**config.mk**
```make
export PLATFORM = ihp-sg13g2
export DESIGN_NAME = frame_aligner
export DESIGN_NICKNAME = d
export VERILOG_FILES = /design/src/rtl/frame_align_pkg.sv /design/src/rtl/frame_aligner.sv
export SDC_FILE = /design/constraint.sdc
export NUM_CORES = 1
export LEC_CHECK = 0
export BUFFER_PORTS_ARGS = -buffer_cell sg13g2_buf_2
export CAP_MARGIN = 25
export CORE_MARGIN = 30
export CORE_UTILIZATION = 56
export DETAILED_ROUTE_END_ITERATION = 10
export GPL_TIMING_DRIVEN = 0
export PLACE_DENSITY = 0.81
export SYNTH_ARGS = -nofsm -noshare
export SYNTH_HDL_FRONTEND = slang
export SYNTH_SLANG_ARGS = --single-unit
```
**constraint.sdc**
```tcl
create_clock -name clk -period 1.85 [get_ports clk]
set_clock_uncertainty 0.15 [all_clocks]
set_input_delay 0.2775 -clock clk [delete_from_list [all_inputs] [get_ports clk]]
set_output_delay 0.2775 -clock clk [all_outputs]
set_load 0.01 [all_outputs]
```
**src/rtl/frame_align_pkg.sv**
```systemverilog
// Shared types and default constants for the frame-lane alignment search.
package frame_align_pkg;

    // Alignment search states
    typedef enum logic [2:0] {
        ST_IDLE   = 3'd0,
        ST_SETTLE = 3'd1,
        ST_CHECK  = 3'd2,
        ST_LOCKED = 3'd3,
        ST_FAIL   = 3'd4
    } align_state_e;

    localparam logic [7:0]  DEF_FRAME_PATTERN = 8'hF0;
    localparam int unsigned DEF_SETTLE_CYCLES = 32'd8;
    localparam int unsigned DEF_MATCH_COUNT   = 32'd16;
    localparam int unsigned DEF_LOSS_COUNT    = 32'd4;

    // Increment an 8-bit counter, holding at all-ones instead of wrapping
    function automatic logic [7:0] sat_inc8(input logic [7:0] value);
        logic [7:0] result;
        if (value == 8'hFF) begin
            result = value;
        end else begin
            result = value + 8'd1;
        end
        return result;
    endfunction

endpackage

```
**src/rtl/frame_aligner.sv**
```systemverilog
// Frame aligner: steps the shared bitslip position until the frame lane shows
// the expected pattern for enough consecutive words, then watches for loss of
// lock and restarts the search when the pattern disappears.
module frame_aligner
    import frame_align_pkg::*;
#(
    parameter int unsigned          DIN_WIDTH     = 8,
    parameter logic [DIN_WIDTH-1:0] FRAME_PATTERN = DEF_FRAME_PATTERN,
    parameter int unsigned          SETTLE_CYCLES = DEF_SETTLE_CYCLES,
    parameter int unsigned          MATCH_COUNT   = DEF_MATCH_COUNT,
    parameter int unsigned          LOSS_COUNT    = DEF_LOSS_COUNT
) (
    input  logic                 clk,
    input  logic                 rst,
    input  logic                 start,
    input  logic [DIN_WIDTH-1:0] frame_din,
    output logic [3:0]           bitslip_count,
    output logic                 locked,
    output logic                 align_busy,
    output logic                 align_fail,
    output logic [7:0]           lock_loss_cnt
);

    localparam int unsigned SW = $clog2(SETTLE_CYCLES + 1);
    localparam int unsigned MW = $clog2(MATCH_COUNT + 1);
    localparam int unsigned LW = $clog2(LOSS_COUNT + 1);

    localparam logic [SW-1:0] SETTLE_LAST = SW'(SETTLE_CYCLES - 1);
    localparam logic [SW-1:0] SETTLE_INC  = SW'(1);
    localparam logic [MW-1:0] MATCH_LAST  = MW'(MATCH_COUNT - 1);
    localparam logic [MW-1:0] MATCH_INC   = MW'(1);
    localparam logic [LW-1:0] LOSS_LAST   = LW'(LOSS_COUNT - 1);
    localparam logic [LW-1:0] LOSS_INC    = LW'(1);
    localparam logic [3:0]    SLIP_LAST   = 4'(DIN_WIDTH - 1);

    align_state_e  state_r, state_s;
    logic [3:0]    slip_r, slip_s;
    logic          locked_r, locked_s;
    logic          busy_r, busy_s;
    logic          fail_r, fail_s;
    logic [7:0]    loss_r, loss_s;
    logic [SW-1:0] settle_r, settle_s;
    logic [MW-1:0] match_r, match_s;
    logic [LW-1:0] miss_r, miss_s;
    logic          restart_s;
    logic          match_now_s;

    // Next-state and next-output computation; start overrides every transition
    always_comb begin
        state_s     = state_r;
        slip_s      = slip_r;
        locked_s    = locked_r;
        busy_s      = busy_r;
        fail_s      = fail_r;
        loss_s      = loss_r;
        settle_s    = settle_r;
        match_s     = match_r;
        miss_s      = miss_r;
        restart_s   = 1'b0;
        match_now_s = (frame_din == FRAME_PATTERN);

        case (state_r)
            ST_IDLE: begin
                // wait for start
            end
            ST_SETTLE: begin
                // frame_din is stale while the new slip ripples through the lanes
                if (settle_r == SETTLE_LAST) begin
                    state_s = ST_CHECK;
                    match_s = {MW{1'b0}};
                end else begin
                    settle_s = settle_r + SETTLE_INC;
                end
            end
            ST_CHECK: begin
                if (match_now_s) begin
                    if (match_r == MATCH_LAST) begin
                        state_s  = ST_LOCKED;
                        locked_s = 1'b1;
                        busy_s   = 1'b0;
                        match_s  = {MW{1'b0}};
                        miss_s   = {LW{1'b0}};
                    end else begin
                        match_s = match_r + MATCH_INC;
                    end
                end else if (slip_r < SLIP_LAST) begin
                    state_s  = ST_SETTLE;
                    slip_s   = slip_r + 4'd1;
                    settle_s = {SW{1'b0}};
                    match_s  = {MW{1'b0}};
                end else begin
                    state_s = ST_FAIL;
                    slip_s  = 4'd0;
                    fail_s  = 1'b1;
                    busy_s  = 1'b0;
                    match_s = {MW{1'b0}};
                end
            end
            ST_LOCKED: begin
                if (match_now_s) begin
                    miss_s = {LW{1'b0}};
                end else if (miss_r == LOSS_LAST) begin
                    restart_s = 1'b1;
                    loss_s    = sat_inc8(loss_r);
                end else begin
                    miss_s = miss_r + LOSS_INC;
                end
            end
            ST_FAIL: begin
                // sticky failure until start
            end
            default: begin
                state_s  = ST_IDLE;
                slip_s   = 4'd0;
                locked_s = 1'b0;
                busy_s   = 1'b0;
                settle_s = {SW{1'b0}};
                match_s  = {MW{1'b0}};
                miss_s   = {LW{1'b0}};
            end
        endcase

        // A start request is a restart, never a lock loss
        if (start) begin
            loss_s = loss_r;
        end else begin
            loss_s = loss_s;
        end

        if (start || restart_s) begin
            state_s  = ST_SETTLE;
            slip_s   = 4'd0;
            locked_s = 1'b0;
            busy_s   = 1'b1;
            fail_s   = 1'b0;
            settle_s = {SW{1'b0}};
            match_s  = {MW{1'b0}};
            miss_s   = {LW{1'b0}};
        end else begin
            state_s = state_s;
        end
    end

    // State, counter and registered-output update
    always_ff @(posedge clk or posedge rst) begin
        if (rst) begin
            state_r  <= ST_IDLE;
            slip_r   <= 4'd0;
            locked_r <= 1'b0;
            busy_r   <= 1'b0;
            fail_r   <= 1'b0;
            loss_r   <= 8'd0;
            settle_r <= {SW{1'b0}};
            match_r  <= {MW{1'b0}};
            miss_r   <= {LW{1'b0}};
        end else begin
            state_r  <= state_s;
            slip_r   <= slip_s;
            locked_r <= locked_s;
            busy_r   <= busy_s;
            fail_r   <= fail_s;
            loss_r   <= loss_s;
            settle_r <= settle_s;
            match_r  <= match_s;
            miss_r   <= miss_s;
        end
    end

    assign bitslip_count = slip_r;
    assign locked        = locked_r;
    assign align_busy    = busy_r;
    assign align_fail    = fail_r;
    assign lock_loss_cnt = loss_r;

endmodule
```
==> flow_summary.yaml, run 1 <==
synth:
  synth_compound_area_share_pct: 16.2
  avgSynthCellArea_um2: 16.2
  synth_nets: 187
  yosysSeqAreaShare_pct: 49.9
  synthesis.area_um2: 2850
  syn_inst: 176
  ys_ff_latch: 29
  synth.distinct_cells: 32
  synthMuxAreaShare_pct: 1.27
  yosysWarnings: 1
  synth_comb_area_leader: "simple AND/OR/NAND/NOR gates"
  yosys.area_share.simple_pct: 24.8
  synth_xor_area_share_pct: 3.06
route:
  via_per_inst: 6.27
  vias: 1361
  drc: 0
  wl_per_cell_um: 23.9
  drtAntennaViolNets: 0
  drtIter0Drc: 75
  first_pass_iters: 4
  drt_wl_total_mm: 5.18
global_route:
  grt_antenna_before_repair: 0
  grt_max_degree: 9
  grt_pass1_wl_mm: 8.58
  grt_pass1_vias: 1408
  overflow: 0
  grt_use_total_pct: 4.32
floorplan:
  start_util_pct: 58.9
  dieWidth_um: 131
  core_area_um2: 4830
  rows: 18
  dieArea_um2: 17200
  num_tap_cells: 0
  die_y_um: 131
  ios: 26
sta:
  rsz0062_at_grt: "no"
  report.final.slew_viol_count: 0
  tightest_slew_ns: 0.351
  finalHoldViolCount: 0
  maxSlewHeadroom_pct: 86.0
  drv_fanout: 0
  post-route-period-util_pct: 87.1
  fin_tns_setup_ns: 0
  period_needed_ns: 1.61
  clock.fmax_ghz: 0.621
  final-setup-viol-count: 0
cts:
  clk_pin_slew_ns: 0.04
  cts.sinks: 29
  cts-root-buf: "buf_4"
  cts_max_level: 3
  cts_buffer_depth: 2
  clk_latency_ns: 0.22
  postCtsSetupRepairBufs: 0
  cts_buffers: 9
  ctsResizeCount: 0
  cts_tree: "built"
  ctsHoldBuffers: 0
outcome:
  status: "complete, no violations"
layout:
  area_delta_synth_final_pct: 14.0
  nNetsFinal: 227
  drive_above_1_share_pct: 17.5
  n_antenna_cell: 0
  layoutNonFillerInstCount: 217
worst_setup_path:
  cp_max_fo: 8
  critPathMaxStageDelay_ns: 0.26
  cp_cell_sequence: "buf_8 -> buf_1 -> inv_2 -> or4_1 -> nor4_2 -> nand4_1 -> xnor2_1"
  start_kind: "flop"
  required_ns: 1.79
  worstSetupEndpointType: "flop"
  crit_arrival_ns: 1.56
  slowest_stage: "nor4_2"
  path_class: "reg2reg"
placement:
  dp.cells: 205
  place.gp.congestion: 0.480
  hpwl_mm: 4.11
  portBuffers: 23
power_and_ir_drop:
  p_per_area_nw_per_um2: 453
  peakVddDrop_v: 0.00396
  p_leak_nw: 116
job:
  max_cap_viol_count: 0
min_path:
  min_path_type: "reg2reg"
-- cell families after synthesis --
family	count (synthesis)
muxes	2
AOI/OAI and AO/OA	45
and+or+nand+nor	74
other	1
xor gates and xnor gates	6
DFF	29
buffers and inverters	19
-- cells in the final DEF (no fill, tap or decap), types with 2 or more instances in the layout --
cell type	n
nand2b_1	8
mux2_1	2
nor2b_1	5
a21oi_1	19
o21ai_1	11
nor3_1	4
a221oi_1	2
and2_1	5
xnor2_1	4
a22oi_1	4
or2_1	2
dfrbpq_1	29
buf_2	23
nor2_1	9
buf_1	9
xor2_1	2
inv_1	17
and4_1	4
a21o_1	8
nand2_1	14
and3_1	3
nand3_1	9
nand4_1	5
buf_4	9
-- synthesized netlist by cell type --
master	number	area, µm²
nor4_2	1	21.8
nor2b_1	5	45.4
a22oi_1	4	43.4
or3_1	1	12.7
nand2_1	14	102
inv_2	1	7.26
and2_1	5	45.4
buf_1	3	21.8
nor4_1	1	10.9
nand2b_2	1	14.5
a21o_1	8	102
a21oi_2	1	14.5
xor2_1	2	29.0
nand3_1	9	81.6
o21ai_1	11	99.8
and4_1	4	58.1
mux2_1	2	36.3
nand4_1	5	54.4
a221oi_1	2	29.0
or2_1	2	18.1
a21oi_1	19	172
dfrbpq_1	29	1420
xnor2_1	4	58.1
nor3_1	4	36.3
buf_8	1	23.6
or4_1	1	14.5
nand2b_1	8	72.6
and3_1	3	38.1
tielo	1	7.26
inv_1	14	76.2
nor3_2	1	16.3
nor2_1	9	65.3
-- cell type report --
type / count / area (µm²)
multi-input cells: 127 / 1290
plain buffers: 4 / 45.4
flip-flops and latches: 29 / 1420
inverters: 15 / 83.5
repair buffers: 29 / 252
fillers: 237 / 1590
tie cells: 1 / 7.26
clock inverters: 3 / 16.3
clock buffers: 9 / 131
-- where the power goes --
group / total [mW] / internal (mW) / switching (mW)
logic: 0.177 / 0.0762 / 0.101
clock network: 0.332 / 0.182 / 0.150
registers: 0.961 / 0.920 / 0.0405
total: 1.47 / 1.18 / 0.291
-- per-layer routing --
| layer | wire length [µm] | track usage [%] |
|---|---|---|
| Metal2 | 2970 | 11.1 |
| Metal3 | 2110 | 6.66 |
| Metal4 | 99 | 0 |
| Metal5 | 0 | 0 |
-- final timing paths --
check	from	endpoint	slack, ns	cells after the start
max	state_r[1]	lock_loss_cnt[3]	0.24	7
min	match_r[4]	match_r[4]	0.12	2
max reg2reg	state_r[1]	lock_loss_cnt[3]	0.24	7
min reg2reg	match_r[4]	match_r[4]	0.12	2
max in group asynchronous	rst	bitslip_count[0]	1.03	4
min in group asynchronous	rst	state_r[0]	0.42	4
-- flip-flops by register name, summed over array words and instances (netlist names) --
register       count
lock_loss_cnt      8
align_busy         1
locked             1
settle_r           4
bitslip_count      3
state_r            3
align_fail         1
miss_r             3
match_r            5
-- worst max-delay path, delay by kind of cell, from the launching register on --
kind | cells | cell delay, ns
xor gates and xnor gates | 1 | 0.12
buffers and inverters | 3 | 0.32
DFF | 1 | 0.19
and+or+nand+nor | 3 | 0.70
-- per-stage QoR --
stage	setup WS (ns)	power, mW	cell area (µm²)	hold slack (ns)	util, %
after floorplan	0.530	1.09	2850	0.0957	-
after global placement	0.301	1.13	3060	0.107	63.3
after detailed placement	0.260	1.15	3100	0.111	64.2
after CTS	0.244	1.48	3250	0.122	67.2
after global routing	0.131	1.53	3250	0.132	67.2
final	0.239	1.47	3250	0.124	67.2
Note: power is estimated with default switching activity, not from simulation.
==> inputs of run 2 (changes only) <==
--- a/config.mk
+++ b/config.mk
@@ -8,10 +8,11 @@
 export BUFFER_PORTS_ARGS = -buffer_cell sg13g2_buf_2
 export CAP_MARGIN = 25
 export CORE_MARGIN = 30
-export CORE_UTILIZATION = 56
+export CORE_UTILIZATION = 58
+export CTS_BUF_LIST = sg13g2_buf_4 sg13g2_buf_8
 export DETAILED_ROUTE_END_ITERATION = 10
 export GPL_TIMING_DRIVEN = 0
-export PLACE_DENSITY = 0.81
+export PLACE_DENSITY = 0.83
 export SYNTH_ARGS = -nofsm -noshare
 export SYNTH_HDL_FRONTEND = slang
 export SYNTH_SLANG_ARGS = --single-unit
==> flow_summary.yaml, run 2 (synthesis gave the netlist of run 1 again) <==
layout:
  n_antenna_cell: 0
  final_common_cell: "dfrbpq_1"
  largest_reg_flops: 8
  stdcell_area_um2: 3240
  register_area_um2: 1420
  multi_input_area_um2: 1290
  most-common-layout-cells: "29 x dfrbpq_1, 23 x buf_2, 19 x a21oi_1"
  layoutNonFillerInstCount: 216
  drive_above_1_share_pct: 17.6
  fillerInstances: 249
  area_delta_synth_final_pct: 13.8
  nNetsFinal: 226
route:
  first_pass_iters: 4
  wl_per_cell_um: 25.3
  drtIter0Drc: 104
  drc: 0
  drtAntennaViolNets: 0
  drt_wl_total_mm: 5.46
  vias: 1394
  via_per_inst: 6.45
floorplan:
  dieArea_um2: 16900
  rows: 18
  dieWidth_um: 130
  die_y_um: 130
  start_util_pct: 60.2
  num_tap_cells: 0
  ios: 26
  core_area_um2: 4740
sta:
  finalHoldViolCount: 0
  drv_fanout: 0
  final-setup-viol-count: 0
  tightest_slew_ns: 0.357
  clock.fmax_ghz: 0.614
  report.final.slew_viol_count: 0
  maxSlewHeadroom_pct: 85.8
  post-route-period-util_pct: 88.0
  fin_tns_setup_ns: 0
  rsz0062_at_grt: "no"
  period_needed_ns: 1.63
power_and_ir_drop:
  p_sw_share_pct: 20.7
  combinationalPowerShare_pct: 12.2
  switching_power_mw: 0.307
  p_leak_nw: 106
  peakVddDrop_v: 0.00239
  p_clk_share_pct: 22.9
  p_per_area_nw_per_um2: 459
  p_int_mw: 1.18
  pwr-share-seq_pct: 64.9
cts:
  cts_max_level: 3
  cts-root-buf: "buf_4"
  clk_latency_ns: 0.22
  postCtsSetupRepairBufs: 0
  cts_buffers: 9
  cts_tree: "built"
  ctsResizeCount: 0
  cts.sinks: 29
  ctsHoldBuffers: 0
  cts_buffer_depth: 2
  clk_pin_slew_ns: 0.04
worst_setup_path:
  worstSetupEndpointType: "flop"
  slowest_stage: "or4_1"
  cp_cell_sequence: "buf_8 -> buf_1 -> inv_2 -> or4_1 -> nor3_1 -> and4_1 -> mux2_1"
  rr_worst_depth: 7
  cp_max_fo: 8
  required_ns: 1.80
  r2r_slack_ns: 0.22
  rr_endpoint: "lock_loss_cnt[6]"
  crit_arrival_ns: 1.57
  critPathMaxStageDelay_ns: 0.26
  critPathTopFamily: "simple AND/OR/NAND/NOR gates"
  r2r-start: "state_r[1]"
  start_kind: "flop"
  path_buf_inv: 3
  path_class: "reg2reg"
min_path:
  min_path_type: "reg2reg"
  min_path_cells: 2
  min_from: "match_r[4]"
  hold_path_end: "match_r[4]"
placement:
  hpwl_mm: 4.29
  place.gp.congestion: 0.519
  dp.cells: 204
  post_dp_cell_area_um2: 3090
  portBuffers: 23
global_route:
  grt_use_total_pct: 4.51
  grt_pass1_vias: 1377
  grt_max_degree: 9
  grt_pass1_wl_mm: 8.76
  grt_antenna_before_repair: 0
  overflow: 0
job:
  max_cap_viol_count: 0
outcome:
  status: "complete, no violations"
run 2: cell type report:
| cell class | instances | area share [%] |
|---|---|---|
| tie | 1 | 0.224 |
| timing repair buffer | 28 | 7.56 |
| clock inverter | 3 | 0.504 |
| inverter | 15 | 2.58 |
| sequential | 29 | 43.8 |
| clock buffer | 9 | 4.03 |
| multi-input combinational | 127 | 39.9 |
| buffer | 4 | 1.40 |
run 2: power by group through the flow:
stage / Clock [mW] / Combinational, mW / Sequential, mW
floorplan: 0 / 0.124 / 0.964
global placement: 0 / 0.164 / 0.967
detailed placement: 0 / 0.180 / 0.972
CTS: 0.348 / 0.181 / 0.963
global route: 0.375 / 0.200 / 0.968
finish: 0.340 / 0.182 / 0.964
run 2: worst reg2reg max path, stage by stage, from the launching register on:
cell and delay, ns:
dfrbpq_1 0.19, buf_8 0.07, buf_1 0.16, inv_2 0.09
or4_1 0.26, nor3_1 0.18, and4_1 0.24, mux2_1 0.17
run 2: worst max path at each step:
stage,from,to,slack (ns),depth (start not counted)
after floorplan,frame_din[7],lock_loss_cnt[3],0.53,6
after global placement,frame_din[7],bitslip_count[0],0.28,6
after detailed placement,state_r[1],lock_loss_cnt[6],0.26,7
after CTS,state_r[1],lock_loss_cnt[6],0.24,7
after global routing,state_r[1],lock_loss_cnt[2],0.14,7
final,state_r[1],lock_loss_cnt[6],0.22,7
run 2: through the flow:
stage	hold slack (ns)	setup WS (ns)	power (mW)	util, %
floorplan	0.0957	0.530	1.09	-
global placement	0.107	0.281	1.13	64.6
detailed placement	0.115	0.259	1.15	65.3
CTS	0.126	0.237	1.49	68.4
global route	0.149	0.136	1.54	68.4
finish	0.124	0.222	1.49	68.4
run 2: per-layer routing:
metal	up-vias	wire [µm]	global-route usage (%)
Metal5	-	0	0
Metal2	640	3150	12.5
Metal4	0	143	0.0265
Metal1	719	-	-
Metal3	35	2160	6.28
